[src/rtl/lcd_pkg.sv]
// Shared definitions for the HD44780 character-LCD blocks: engine states,
// controller command codes and default bus/execution timing at 50 MHz.
package lcd_pkg;

  typedef enum logic [2:0] {
    ST_IDLE  = 3'd0,
    ST_SETUP = 3'd1,
    ST_PULSE = 3'd2,
    ST_HOLD  = 3'd3,
    ST_WAIT  = 3'd4,
    ST_DONE  = 3'd5
  } lcd_state_e;

  localparam logic [7:0] CMD_CLEAR         = 8'h01;
  localparam logic [7:0] CMD_HOME          = 8'h02;
  localparam logic [7:0] CMD_ENTRY_MODE    = 8'h06;
  localparam logic [7:0] CMD_DISPLAY_ON    = 8'h0E;
  localparam logic [7:0] CMD_FUNC_SET_8BIT = 8'h38;

  localparam int SETUP_CYC_DEF      = 2;
  localparam int PULSE_CYC_DEF      = 25;
  localparam int HOLD_CYC_DEF       = 2;
  localparam int WAIT_SHORT_CYC_DEF = 2000;
  localparam int WAIT_LONG_CYC_DEF  = 82000;
  localparam int CNT_W_DEF          = 17;

  // Clear and return-home (0x00..0x03 as commands) take the long execution time.
  function automatic logic needs_long_wait(input logic rs, input logic [7:0] cmd);
    return (rs == 1'b0) && (cmd[7:2] == 6'd0);
  endfunction

endpackage

[src/rtl/lcd_delay_counter.sv]
// Loadable down-counter used for every timed phase of the LCD write engine.
// Load wins over counting; the count parks at zero instead of wrapping.
module lcd_delay_counter #(
  parameter int CNT_W = 17
) (
  input  logic             clk,
  input  logic             reset,
  input  logic             enable,
  input  logic             load,
  input  logic [CNT_W-1:0] load_value,
  output logic             zero
);

  logic [CNT_W-1:0] count_r;

  // Count state: load, decrement toward zero, or hold while disabled.
  always_ff @(posedge clk or posedge reset) begin
    if (reset) begin
      count_r <= '0;
    end else if (enable) begin
      if (load) begin
        count_r <= load_value;
      end else if (count_r != '0) begin
        count_r <= count_r - {{(CNT_W-1){1'b0}}, 1'b1};
      end else begin
        count_r <= count_r;
      end
    end
  end

  assign zero = (count_r == '0);

endmodule

[src/rtl/lcd_write_engine.sv]
// Multi-cycle custom instruction that writes one command/data byte to an
// HD44780 bus with cycle-counted setup, enable pulse, hold and execution wait.
module lcd_write_engine
  import lcd_pkg::*;
#(
  parameter int SETUP_CYC      = SETUP_CYC_DEF,
  parameter int PULSE_CYC      = PULSE_CYC_DEF,
  parameter int HOLD_CYC       = HOLD_CYC_DEF,
  parameter int WAIT_SHORT_CYC = WAIT_SHORT_CYC_DEF,
  parameter int WAIT_LONG_CYC  = WAIT_LONG_CYC_DEF,
  parameter int CNT_W          = CNT_W_DEF
) (
  input  logic        clk,
  input  logic        reset,
  input  logic        clk_en,
  input  logic        start,
  input  logic [31:0] dataa,
  input  logic [31:0] datab,
  output logic [31:0] result,
  output logic        done,
  output logic        lcd_enable,
  output logic        lcd_rs,
  output logic        lcd_rw,
  output logic [7:0]  lcd_data
);

  if (64'(WAIT_LONG_CYC) >= (64'd1 << CNT_W)) begin : g_cnt_w_check
    $error("lcd_write_engine: WAIT_LONG_CYC does not fit in CNT_W bits");
  end
  if ((SETUP_CYC < 1) || (PULSE_CYC < 1) || (HOLD_CYC < 1) ||
      (WAIT_SHORT_CYC < 1) || (WAIT_LONG_CYC < 1)) begin : g_cyc_check
    $error("lcd_write_engine: all *_CYC parameters must be at least 1");
  end

  localparam logic [CNT_W-1:0] SETUP_LD = CNT_W'(SETUP_CYC - 1);
  localparam logic [CNT_W-1:0] PULSE_LD = CNT_W'(PULSE_CYC - 1);
  localparam logic [CNT_W-1:0] HOLD_LD  = CNT_W'(HOLD_CYC - 1);
  localparam logic [CNT_W-1:0] SHORT_LD = CNT_W'(WAIT_SHORT_CYC - 1);
  localparam logic [CNT_W-1:0] LONG_LD  = CNT_W'(WAIT_LONG_CYC - 1);

  lcd_state_e       state_r;
  logic [7:0]       byte_r;
  logic             rs_r;
  logic             enable_r;
  logic             done_r;
  logic [31:0]      result_r;
  logic             load_s;
  logic [CNT_W-1:0] load_value_s;
  logic             zero_s;
  logic             unused_s;

  assign unused_s = ^{dataa[31:8], datab[31:1]};

  lcd_delay_counter #(.CNT_W(CNT_W)) u_delay (
    .clk        (clk),
    .reset      (reset),
    .enable     (clk_en),
    .load       (load_s),
    .load_value (load_value_s),
    .zero       (zero_s)
  );

  // Counter reload at each phase boundary.
  always_comb begin
    load_s       = 1'b0;
    load_value_s = '0;
    case (state_r)
      ST_IDLE: begin
        if (start) begin
          load_s       = 1'b1;
          load_value_s = SETUP_LD;
        end else begin
          load_s = 1'b0;
        end
      end
      ST_SETUP: begin
        if (zero_s) begin
          load_s       = 1'b1;
          load_value_s = PULSE_LD;
        end else begin
          load_s = 1'b0;
        end
      end
      ST_PULSE: begin
        if (zero_s) begin
          load_s       = 1'b1;
          load_value_s = HOLD_LD;
        end else begin
          load_s = 1'b0;
        end
      end
      ST_HOLD: begin
        if (zero_s) begin
          load_s       = 1'b1;
          load_value_s = needs_long_wait(rs_r, byte_r) ? LONG_LD : SHORT_LD;
        end else begin
          load_s = 1'b0;
        end
      end
      default: begin
        load_s = 1'b0;
      end
    endcase
  end

  // Write sequencer with registered bus, strobe, done and result.
  always_ff @(posedge clk or posedge reset) begin
    if (reset) begin
      state_r  <= ST_IDLE;
      byte_r   <= 8'h00;
      rs_r     <= 1'b0;
      enable_r <= 1'b0;
      done_r   <= 1'b0;
      result_r <= 32'd0;
    end else if (clk_en) begin
      done_r <= 1'b0;
      case (state_r)
        ST_IDLE: begin
          if (start) begin
            byte_r  <= dataa[7:0];
            rs_r    <= datab[0];
            state_r <= ST_SETUP;
          end
        end
        ST_SETUP: begin
          if (zero_s) begin
            enable_r <= 1'b1;
            state_r  <= ST_PULSE;
          end
        end
        ST_PULSE: begin
          if (zero_s) begin
            enable_r <= 1'b0;
            state_r  <= ST_HOLD;
          end
        end
        ST_HOLD: begin
          if (zero_s) begin
            state_r <= ST_WAIT;
          end
        end
        ST_WAIT: begin
          if (zero_s) begin
            result_r <= {23'd0, rs_r, byte_r};
            done_r   <= 1'b1;
            state_r  <= ST_DONE;
          end
        end
        ST_DONE: begin
          state_r <= ST_IDLE;
        end
        default: begin
          enable_r <= 1'b0;
          state_r  <= ST_IDLE;
        end
      endcase
    end
  end

  assign result     = result_r;
  assign done       = done_r;
  assign lcd_enable = enable_r;
  assign lcd_rs     = rs_r;
  assign lcd_rw     = 1'b0;
  assign lcd_data   = byte_r;

endmodule

[config.mk]
export PLATFORM = ihp-sg13g2
export DESIGN_NAME = lcd_write_engine
export DESIGN_NICKNAME = d
export VERILOG_FILES = /design/src/rtl/lcd_pkg.sv /design/src/rtl/lcd_delay_counter.sv /design/src/rtl/lcd_write_engine.sv
export SDC_FILE = /design/constraint.sdc
export NUM_CORES = 1
export LEC_CHECK = 0
export BUFFER_PORTS_ARGS = -buffer_cell sg13g2_buf_4
export CAP_MARGIN = 20
export CORE_ASPECT_RATIO = 0.75
export CORE_UTILIZATION = 40
export CTS_BUF_LIST = sg13g2_buf_8
export DETAILED_ROUTE_END_ITERATION = 7
export GPL_TIMING_DRIVEN = 1
export PLACE_DENSITY_LB_ADDON = 0.25
export SYNTH_ARGS = -nofsm -noshare
export SYNTH_HDL_FRONTEND = slang
export SYNTH_HIERARCHICAL = 1
export SYNTH_SLANG_ARGS = --single-unit
[constraint.sdc]
create_clock -name clk -period 2 [get_ports clk]
set_clock_uncertainty 0.1 [all_clocks]
set_input_delay 0.1 -clock clk [delete_from_list [all_inputs] [get_ports clk]]
set_output_delay 0.1 -clock clk [all_outputs]
set_load 0.1 [all_outputs]
After elaboration in Yosys (flattened, before gate mapping)
Cells that the tools add are included.
W data, S select, Z words.
Word-level totals
  register bits: 40
  input bits: 68
  output and inout bits: 44
  word-level logic and storage cells: 54
Operators by class
  add/sub/neg operators: 1
  eq/ne operators: 10
  muxes and demuxes: 21
  bitwise logic cells: 2
  reductions and logical operators: 13
Operators by type and width (count)
  $mux W17: 4
  $pmux W17 S4: 1
  $logic_not A17 Y1: 1
  $reduce_bool A17 Y1: 1
  $sub A17 B1 Y17 const B: 1
  $mux W3: 5
  $pmux W3 S5: 1
  $ne A2 B1 Y1 const B: 4
  $mux W1: 7
  $eq A3 B2 Y1 const B: 2
  $eq A3 B3 Y1 const B: 2
  $logic_not A6 Y1: 1
  $reduce_and A3 Y1: 2
  $reduce_and A6 Y1: 1
  $mux W5: 1
  $reduce_and A4 Y1: 1
  $reduce_or A4 Y1: 1
  $eq A3 B1 Y1 const B: 1
  $logic_not A3 Y1: 1
  $pmux W1 S3: 1
  $reduce_or A3 Y1: 1
  $ne A2 B2 Y1 const B: 1
  $not A1 Y1: 2
  $pmux W1 S2: 1
  other kinds (3): 3

Longest topological paths before layout
Gate-level depths: netlist of the first run.
  depth after elaboration: 6
  gate-level depth with buffers: 13

Hierarchy
Netlist of the first run, hierarchy kept.
By module, submodules not included
  lcd_write_engine: times used 1, cells an instance 106, area an instance 2057.4 um^2, seq. area each 1126.7 um^2
  lcd_delay_counter: times used 1, cells an instance 143, area an instance 1986.4 um^2, seq. area each 832.8 um^2

Worst setup path after synthesis of the first run
OpenSTA, ideal clock, no wires.
  path type: flip-flop to flip-flop
  start: reg u_delay.count_r[0]
  end: reg u_delay.count_r[14]
  library setup time: 0.129 ns
  arrival: 1.877 ns
  data required time: 1.771 ns
  setup slack: -0.106 ns
  cell stages (with the launch flop): 14
  buffers on the path: 2
  period minus slack after synthesis: 2.106 ns
  cell sequence: dfrbpq_1 -> nor4_2 -> and4_1 -> buf_4 -> nand2_2 -> inv_1 -> a22oi_1 -> a21oi_1 -> buf_1 -> inv_1 -> nor2_1 -> and2_1 -> a221oi_1 -> o21ai_1
Between the ends
  word-level cells in the longest chain between the ends: 5
  elaborated cells on any way between the ends: 11
  those cells by class: 1 x add/sub; 6 x mux; 4 x reduce/logical
RTL lines
  from (decl): line lcd_delay_counter.sv:14  | logic [CNT_W-1:0] count_r;
  from (signal assigned): line lcd_delay_counter.sv:22  | count_r <= load_value;
  from (signal assigned): line lcd_delay_counter.sv:24  | count_r <= count_r - {{(CNT_W-1){1'b0}}, 1'b1};
  from (signal assigned): line lcd_delay_counter.sv:26  | count_r <= count_r;
  $logic_not A17 Y1 *: line lcd_delay_counter.sv:31  | assign zero = (count_r == '0);
  via zero_s: line lcd_write_engine.sv:49  | logic zero_s;
  $mux W1 *: line lcd_write_engine.sv:77, lcd_write_engine.sv:85, lcd_write_engine.sv:93
  $pmux W1 S2 *: line lcd_write_engine.sv:67  | case (state_r)
  via load_s: line lcd_write_engine.sv:47  | logic load_s;
  $reduce_bool A2 Y1 (no line)
  $reduce_and A2 Y1 (no line)
The timed path passes the listed nets; every way through them passes the cells marked *. The select of a mux whose other input is x is not followed.
A chain may end at the register's enable or synchronous reset.

Final worst setup path of the first run
  start: reg u_delay.count_r[1]
  end: reg u_delay.count_r[3]
The elaborated chain is that of the path after synthesis.

==> results of run 1 <==
[routing by layer]
metal	GRT usage, %	part of all wire, %	up-vias
Metal1	-	-	988
Metal2	13.7	47	866
Metal3	11.3	51	34
Metal4	0	1.7	0
Metal5	0	0	-
[sequential cells by signal, summed over array words and instances, names as in the netlist]
name and count:
u_delay/count_r 17, result 9, lcd_data 8, state_r 3, done 1, lcd_enable 1, lcd_rs 1
[worst max-delay path: cells and delay by family (launching register included)]
kind / cells / cell delay (ns)
simple gates: 6 / 0.71
buf+inv: 4 / 0.47
flops: 1 / 0.21
compound gates: 2 / 0.19
[logic make-up (layout without fill, tap and decap cells)]
kind of cell / Yosys count / in the layout / share of synthesized area [%]
other cells: 1 / 29 / 0.179
flops: 40 / 40 / 48.5
mux: 19 / 19 / 8.57
compound gates: 48 / 48 / 11.7
buf+inv: 48 / 85 / 9.74
simple gates: 93 / 93 / 21.4
[cell usage in the layout (no fill, tap or decap), drive strengths merged, types with 4 or more instances in the layout]
master / Yosys / final
tielo: 1 / 29
a22oi: 14 / 14
mux2: 19 / 19
dfrbpq: 40 / 40
nor2b: 7 / 7
nor3: 10 / 10
nand4: 5 / 5
inv: 14 / 14
nand2: 17 / 17
nor2: 15 / 15
nand3: 20 / 20
buf: 34 / 70
a21oi: 6 / 6
o21ai: 25 / 25
and2: 4 / 4
[worst paths after layout]
kind / endpoint / slack (ns) / cells past startpoint
max reg2reg: u_delay/count_r[3] / 0.18 / 12
min in group asynchronous: lcd_data[5] / 0.14 / 2
min: lcd_data[6] / 0.02 / 2
max: u_delay/count_r[3] / 0.18 / 12
min reg2reg: u_delay/count_r[6] / 0.21 / 2
max in group asynchronous: lcd_enable / 1.19 / 4
[metrics by stage]
stage / instance area, sq um / util [%] / worst slack, ns
5_1_grt: 4880 / 50.7 / 0.00747
2_1_floorplan: 4250 / - / 0.00705
3_3_place_gp: 4640 / 48.2 / 0.190
6_report: 4880 / 50.7 / 0.185
4_1_cts: 4850 / 50.5 / 0.169
3_5_place_dp: 4640 / 48.2 / 0.173
[power groups by stage]
stage                     registers [mW]  clock network [mW]  logic [mW]
after floorplan                     1.50                   0       0.283
after global placement              1.39                   0       0.517
after detailed placement            1.40                   0       0.520
after CTS                           1.39               0.546       0.523
after global routing                1.40               0.575       0.566
final                               1.39               0.534       0.525
[timing repair]
action                                  4_1_cts  5_1_grt
resized for setup                             0        1
hold buffers                                  0        1
endpoints found under the setup margin        0        3
hold endpoints to repair                      0        1
setup buffers                                 0        1
[layout make-up]
cell class / instances / area (sq um)
clock buffer: 9 / 212
tie: 29 / 210
multi-input combinational: 160 / 1690
inverter: 14 / 76.2
sequential: 40 / 1960
timing repair buffer: 62 / 733
fill: 546 / 4740
==> flow_summary_export.csv, run 1 <==
group,metric,value,unit
yosys,ys_ff_latch,40,
finish,final_net_count,384,
detailed_routing,drt_iter0_markers,80,
yosys,syn_inst,249,
worst_setup_path,cp-start-kind,"register",
yosys,syn_avg_cell_area,16.2,sq um
global_routing,grt_max_degree,9,
detailed_routing,totalWireLength,7750,microns
cts,clk_pin_slew,0.03,ns
detailed_routing,drt_pass1_iterations,4,
yosys,ys_types,30,
timing,hold_viol_final,0,
floorplanning,coreArea,9620,sq um
timing,drv_fanout,0,
timing,worst_slew_pin_slew,0.377,ns
finish,layout-drive-gt1-share,17.2,%
detailed_routing,route.detailed.drc,0,
worst_setup_path,worst-endpoint-arrival,1.76,ns
pwr,p_per_area,501,nW/um^2
worst_setup_path,path_class,"register to register",
cts,clockBufferDepth,2,
placed_design,placed_cells,303,
finish,area_delta_synth_final,20.6,%
flow_run,maxCapViolCount,0,
cts,h-tree-depth,3,
floorplanning,die_h,122,microns
global_routing,gr-total-overflow,0,
worst_setup_path,max_stage_delay,0.21,ns
yosys,synth_most_common_cell,"dfrbpq_1",
worst_setup_path,cp.required,1.94,ns
min_path,worstHoldPathType,"input port to register",
floorplanning,start_util,42.0,%
floorplanning,dieArea,18400,sq um
yosys,synth_top_area_share,48.5,%
worst_setup_path,critPathMaxFanout,8,
floorplanning,row_count,22,
yosys,seq_area_frac_synth,48.5,%
placed_design,routabilityCongestion,0.521,
global_routing,grt_pass1_wl,12600,microns
run_status,status,"completed",
worst_setup_path,cp-startpoint,"u_delay/count_r[1]",
timing,tns,0,ns
pwr,p_int,1.78,mW
finish,fin_cells,314,
pwr,leakage,326,nW
detailed_routing,metal2_length,3670,microns
yosys,ys.warnings.count,4,
yosys,synth_common_cells,"dfrbpq_1 (40), buf_1 (28), o21ai_1 (25), nand3_1 (20), mux2_1 (18)",
pwr,pwr-share-seq,56.7,%
cts,cts_buffers,9,
yosys,synthTopCellsByArea,"dfrbpq_1 (48%), mux2_1 (8.1%), o21ai_1 (5.6%)",
global_routing,grt_pass1_vias,1974,
timing,setup_viol,0,
worst_setup_path,worstSetupEndpointType,"register",
cts,cts_tree,"built",
pwr,switching_share,27.1,%
pwr,pwr-share-clk,21.8,%
detailed_routing,wire_per_inst,24.7,microns
worst_setup_path,crit_chain,"nor4_2, and4_1, nand2_2, inv_1, nand2_1, a21oi_1, buf_2, buf_8, buf_8, o21ai_1, nand2_1, nand3_1",
timing,post-route-period-util,90.8,%
detailed_routing,via_per_inst,6.01,
timing,whs,0.0201,ns
placed_design,hpwl,6130,microns
timing,slew_headroom,84.9,%
timing,slew_violations,0,
yosys,synth_ff_type,"dfrbpq_1",
pwr,power.switching,0.661,mW
pwr,fin_total_pwr,2.45,mW
worst_setup_path,slowest_stage,"dfrbpq_1",
timing,grt_setup_unrepaired,"false",
placed_design,io_buffers,32,
pwr,vdd_drop_max,0.00416,V
floorplanning,tapCellCount,0,
detailed_routing,vias,1888,
yosys,syn-cell-area,4040,sq um
worst_setup_path,rr_startpoint,"u_delay/count_r[1]",
global_routing,antenna_found_initial,0,
timing,max_freq,551,MHz
floorplanning,die_w,151,microns
yosys,synth_top_cell_by_area,"dfrbpq_1",
min_path,min-delay-start,"dataa[6]",
floorplanning,io_pins,112,
timing,min_period,1.82,ns
cts,cts_root_buf,"buf_8",
detailed_routing,ant_nets,0,
detailed_routing,wl_metal3,3950,microns
cts,cts_sinks,40,
pwr,combinationalPowerShare,21.5,%
global_routing,track_usage,6.17,%
detailed_routing,wl_metal4,130,microns
cts,clock_latency,0.17,ns
finish,antenna_cells,0,
Note: power is estimated with default switching activity, not from simulation.
==> inputs of run 2 (changes only) <==
--- a/config.mk
+++ b/config.mk
@@ -8,6 +8,7 @@
 export BUFFER_PORTS_ARGS = -buffer_cell sg13g2_buf_4
 export CAP_MARGIN = 20
 export CORE_ASPECT_RATIO = 0.75
+export CORE_MARGIN = 35
 export CORE_UTILIZATION = 40
 export CTS_BUF_LIST = sg13g2_buf_8
 export DETAILED_ROUTE_END_ITERATION = 7
==> constraint.sdc (replaced) <==
create_clock -name clk -period 2 [get_ports clk]
set_clock_uncertainty 0.1 [all_clocks]
set_input_delay 0.1 -clock clk [delete_from_list [all_inputs] [get_ports clk]]
set_output_delay 0.1 -clock clk [all_outputs]
set_load 0.02 [all_outputs]
==> run 2 against run 1 <==
  * Clock power increased by 0.9%
  * Sequential share of layout area increased by 0.38 points
  * Count of clock-buffer cells in the layout unchanged
  * Critical endpoint is now u_delay/count_r[10]
  * Highest routed layer unchanged
==> flow_summary_export.csv, run 2 (synthesized netlist as in run 1, its figures left out) <==
group,metric,value,unit
run_status,status,"completed",
cts,clockBufferDepth,2,
worst_setup_path,cp.required,1.95,ns
pwr,power.switching,0.488,mW
pwr,p_per_area,469,nW/um^2
global_routing,gr-total-overflow,0,
floorplanning,start_util,42.0,%
worst_setup_path,rr_startpoint,"u_delay/count_r[1]",
detailed_routing,via_per_inst,5.90,
cts,cts_buffers,9,
pwr,p_int,1.78,mW
finish,largest_reg_flops,17,
cts,h-tree-depth,3,
floorplanning,die_h,157,microns
timing,drv_fanout,0,
cts,clock_latency,0.17,ns
global_routing,grt_pass1_vias,1966,
pwr,leakage,326,nW
timing,min_period,1.82,ns
finish,layout-drive-gt1-share,15.9,%
cts,cts_sinks,40,
finish,area_delta_synth_final,19.5,%
worst_setup_path,path_class,"register to register",
detailed_routing,ant_nets,0,
floorplanning,io_pins,112,
floorplanning,coreArea,9620,sq um
pwr,fin_total_pwr,2.27,mW
placed_design,routabilityCongestion,0.511,
min_path,worstHoldPathType,"input port to register",
timing,slew_violations,0,
global_routing,antenna_found_initial,0,
timing,slew_headroom,85.5,%
finish,antenna_cells,0,
placed_design,hpwl,7050,microns
detailed_routing,vias,1854,
floorplanning,tapCellCount,0,
global_routing,grt_max_degree,9,
timing,post-route-period-util,90.8,%
floorplanning,dieArea,29200,sq um
pwr,switching_share,21.5,%
pwr,vdd_drop_max,0.0195,V
worst_setup_path,critPathMaxFanout,6,
timing,grt_setup_unrepaired,"false",
timing,worst_slew_pin_slew,0.363,ns
cts,clk_pin_slew,0.03,ns
floorplanning,die_w,186,microns
detailed_routing,totalWireLength,8710,microns
pwr,combinationalPowerShare,15.4,%
finish,layout_commonest_cell,"dfrbpq_1",
timing,hold_viol_final,0,
floorplanning,row_count,22,
worst_setup_path,cp-startpoint,"u_delay/count_r[1]",
detailed_routing,drt_pass1_iterations,4,
finish,layout.cells.most_common_list,"dfrbpq_1 (40), buf_4 (32), tielo (29), buf_1 (28), o21ai_1 (25)",
timing,setup_viol,0,
detailed_routing,route.detailed.drc,0,
placed_design,place_area,4600,sq um
worst_setup_path,r2r_setup_slack,0.18,ns
min_path,min-delay-start,"datab[0]",
placed_design,io_buffers,32,
global_routing,grt_pass1_wl,13000,microns
cts,cts_tree,"built",
pwr,pwr-share-clk,23.8,%
finish,fillers,556,
worst_setup_path,worstSetupEndpointType,"register",
worst_setup_path,worst-endpoint-arrival,1.77,ns
detailed_routing,drt_iter0_markers,94,
timing,tns,0,ns
worst_setup_path,cp-start-kind,"register",
pwr,pwr-share-seq,60.9,%
timing,whs,0.0157,ns
global_routing,track_usage,4.08,%
finish,fin_area,4830,sq um
detailed_routing,wire_per_inst,27.7,microns
timing,max_freq,550,MHz
flow_run,maxCapViolCount,0,
finish,largest-register,"u_delay/count_r",
finish,final_net_count,384,
cts,cts_root_buf,"buf_8",
cts,holdBufCountCts,0,
-- run 2: cell types whose count changed in the layout (fill, tap and decap cells not counted), sizes merged --
cell | before | now
buf | 70 | 71
dlygate4sd3 | 1 | 0
-- run 2: path summary, 6_finish.rpt --
| path | endpoint | cells after the start |
|---|---|---|
| max | u_delay/count_r[10] | 12 |
| min | lcd_rs | 2 |
| max reg2reg | u_delay/count_r[10] | 12 |
| min reg2reg | u_delay/count_r[6] | 2 |
| max in group asynchronous | lcd_enable | 3 |
| min in group asynchronous | u_delay/count_r[14] | 2 |
-- run 2: what timing repair did --
action / 4_1_cts / 5_1_grt
resized for setup: 0 / 2
setup endpoints to repair: 0 / 2
setup buffers: 0 / 2
-- run 2: area by class of cell --
type | count | area [sq um] | share of cell area [%]
Sequential cell | 40 | 1960 | 40.5
Multi-Input combinational cell | 160 | 1690 | 34.9
Timing Repair Buffer | 62 | 686 | 14.2
Clock buffer | 9 | 212 | 4.39
Tie cell | 29 | 210 | 4.35
Inverter | 14 | 76.2 | 1.58
-- run 2: layer usage --
layer | wire, microns | share of wire (%) | vias to the layer above | GRT usage, %
Metal4 | 67 | 0.77 | 0 | 0
Metal2 | 4250 | 49 | 850 | 9.10
Metal1 | - | - | 991 | -
Metal5 | 0 | 0 | - | 0
Metal3 | 4390 | 50 | 13 | 7.38
-- run 2: power by group through the flow --
stage | sequential [mW] | combinational, mW | clock, mW
2_1_floorplan | 1.39 | 0.213 | 0
3_3_place_gp | 1.39 | 0.342 | 0
3_5_place_dp | 1.39 | 0.345 | 0
4_1_cts | 1.38 | 0.349 | 0.553
5_1_grt | 1.40 | 0.387 | 0.579
6_report | 1.38 | 0.348 | 0.539
-- run 2: critical path, stage by stage (launching register included) --
cell and delay (ns):
dfrbpq_1 0.21, nor4_2 0.18, and4_1 0.19, nand2_2 0.07, inv_1 0.11, buf_1 0.13, nand3b_1 0.18, nor2_1 0.11
and2_2 0.16, inv_1 0.04, a22oi_1 0.07, o21ai_1 0.07, nor2_1 0.07
-- run 2: stage by stage --
step / cells / utilization [%] / worst slack [ns]
floorplan: 277 / - / 0.00705
global placement: 303 / 47.8 / 0.150
detailed placement: 303 / 47.8 / 0.147
CTS: 312 / 50.1 / 0.127
global route: 314 / 50.2 / 0.0218
finish: 314 / 50.2 / 0.183
==> inputs of run 3 (changes only) <==
--- a/config.mk
+++ b/config.mk
@@ -13,7 +13,7 @@
 export CTS_BUF_LIST = sg13g2_buf_8
 export DETAILED_ROUTE_END_ITERATION = 7
 export GPL_TIMING_DRIVEN = 1
-export PLACE_DENSITY_LB_ADDON = 0.25
+export PLACE_DENSITY = 0.69
 export SYNTH_ARGS = -nofsm -noshare
 export SYNTH_HDL_FRONTEND = slang
 export SYNTH_HIERARCHICAL = 1
==> constraint.sdc (replaced) <==
create_clock -name clk -period 1.7 [get_ports clk]
set_clock_uncertainty 0.1 [all_clocks]
set_input_delay 0.085 -clock clk [delete_from_list [all_inputs] [get_ports clk]]
set_output_delay 0.085 -clock clk [all_outputs]
set_load 0.02 [all_outputs]
==> run 3 against run 2 <==
  * Global-route usage is 0.19 points higher
  * Final area is 7.7% higher
  * Combinational power is 35% higher
  * Critical path type unchanged
==> flow_summary_export.csv, run 3 (synthesized netlist as in run 1, its figures left out) <==
group,metric,value,unit
pwr,power.switching,0.615,mW
floorplanning,die_w,186,microns
global_routing,gr-total-overflow,0,
floorplanning,io_pins,112,
timing,worst_slew_pin_slew,0.252,ns
floorplanning,coreArea,9620,sq um
floorplanning,tapCellCount,0,
detailed_routing,totalWireLength,9210,microns
finish,final_net_count,408,
finish,fillers,543,
global_routing,grt_pass1_wl,13700,microns
cts,cts_tree,"built",
floorplanning,row_count,22,
finish,fin_util,54.1,%
detailed_routing,wl_metal3,4280,microns
floorplanning,die_h,157,microns
finish,antenna_cells,0,
cts,clockBufferDepth,2,
cts,clock_latency,0.17,ns
pwr,leakage,308,nW
timing,fin_ws,0.0813,ns
worst_setup_path,cp-start-kind,"register",
worst_setup_path,critPathMaxFanout,4,
timing,max_freq,618,MHz
detailed_routing,drt_pass1_iterations,4,
worst_setup_path,cp.required,1.64,ns
global_routing,antenna_found_initial,0,
timing,slew_violations,0,
pwr,pwr-share-clk,23.9,%
timing,hold_viol_final,0,
global_routing,track_usage,4.28,%
pwr,p_int,2.14,mW
floorplanning,dieArea,29200,sq um
pwr,fin_total_pwr,2.75,mW
cts,clk_pin_slew,0.03,ns
detailed_routing,dr.max_layer_used,"Metal5",
finish,multiInputGateArea,1720,sq um
timing,slew_headroom,89.9,%
detailed_routing,route.detailed.drc,0,
timing,min_period,1.62,ns
finish,fin_cells,345,
placed_design,io_buffers,32,
run_status,status,"completed",
finish,layout_commonest_cell,"dfrbpq_1",
pwr,pwr-share-seq,59.0,%
placed_design,placed_cells,312,
detailed_routing,wire_per_inst,26.7,microns
pwr,switching_share,22.4,%
finish,largest_reg_flops,17,
placed_design,hpwl,7280,microns
pwr,vdd_drop_max,0.00815,V
worst_setup_path,worst-endpoint-arrival,1.56,ns
detailed_routing,vias,1969,
timing,post-route-period-util,95.2,%
finish,layout-drive-gt1-share,20.0,%
timing,grt_setup_unrepaired,"true",
worst_setup_path,path_class,"register to register",
timing,drv_fanout,0,
flow_run,maxCapViolCount,0,
finish,area_delta_synth_final,28.7,%
detailed_routing,via_per_inst,5.71,
cts,cts_buffers,9,
pwr,p_per_area,529,nW/um^2
cts,h-tree-depth,3,
detailed_routing,ant_nets,0,
floorplanning,start_util,42.0,%
cts,cts_root_buf,"buf_8",
finish,seq_area,1960,sq um
worst_setup_path,worstSetupEndpointType,"register",
timing,setup_viol,0,
global_routing,grt_pass1_vias,2033,
detailed_routing,metal2_length,4760,microns
placed_design,place_worst_setup_slack,0.00707,ns
pwr,combinationalPowerShare,17.1,%
timing,tns,0,ns
finish,largest-register,"u_delay/count_r",
placed_design,routabilityCongestion,0.513,
detailed_routing,wl_metal4,146,microns
finish,layout.cells.most_common_list,"dfrbpq_1 (38), buf_1 (37), buf_4 (34), tielo (29), o21ai_1 (25)",
min_path,worstHoldPathType,"input port to register",
global_routing,grt_max_degree,9,
cts,cts_sinks,40,
detailed_routing,drt_iter0_markers,99,
run 3: cell types whose count changed in the layout (fill, tap and decap cells not counted), moves of 5 or more:
cell           before  now
inv_1              14   19
buf_1              28   37
dlygate4sd3_1       0    6
buf_2               2    7
run 3: metrics by stage:
stage / cell area, sq um / hold WS [ns]
3_3_place_gp: 4720 / 0.181
6_report: 5210 / 0.0128
5_1_grt: 5210 / 0.00739
2_1_floorplan: 4280 / 0.109
3_5_place_dp: 4720 / 0.181
4_1_cts: 5070 / 0.00614
run 3: worst max-delay path, cell delays in order (launching register included):
cell,delay (ns)
dfrbpq_2,0.18
nor4_2,0.18
and4_1,0.20
nand2_2,0.10
inv_4,0.05
a22oi_1,0.08
a21oi_1,0.08
buf_2,0.11
inv_4,0.04
buf_8,0.07
buf_2,0.08
nand3_1,0.05
o21ai_1,0.05
a22oi_1,0.10
run 3: final timing paths:
kind | to | slack [ns] | cells past startpoint | from
min | lcd_data[3] | 0.01 | 2 | dataa[3]
max reg2reg | u_delay/count_r[8] | 0.08 | 13 | u_delay/count_r[1]
max in group asynchronous | lcd_enable | 1.02 | 3 | reset
min in group asynchronous | u_delay/count_r[14] | 0.03 | 2 | reset
max | u_delay/count_r[8] | 0.08 | 13 | u_delay/count_r[1]
min reg2reg | u_delay/count_r[6] | 0.21 | 2 | u_delay/count_r[6]
run 3: power groups by stage:
stage / logic (mW) / clock network [mW] / registers [mW]
2_1_floorplan: 0.251 / 0 / 1.64
3_3_place_gp: 0.434 / 0 / 1.62
3_5_place_dp: 0.440 / 0 / 1.63
4_1_cts: 0.454 / 0.667 / 1.61
5_1_grt: 0.518 / 0.701 / 1.64
6_report: 0.471 / 0.657 / 1.62
run 3: layout make-up:
type	instances	share of cell area (%)
clock buffer	9	4.08
timing repair buffer	86	18.6
tie	29	4.04
inverter	14	1.67
multi-input combinational	160	33.1
sequential	40	37.7
clock inverter	7	0.732
run 3: metal layers:
layer	GRT usage [%]	vias up
Metal1	-	1050
Metal2	10.1	879
Metal3	7.29	36
Metal4	0	4
Metal5	0	-
run 3: timing repair:
action / CTS / global route
hold buffers: 6 / 0
cloned: 0 / 0
endpoints found under the setup margin: 1 / 16
gates resized for setup: 1 / 13
hold endpoints to repair: 6 / 0
pin swaps: 0 / 3
setup buffers: 0 / 11
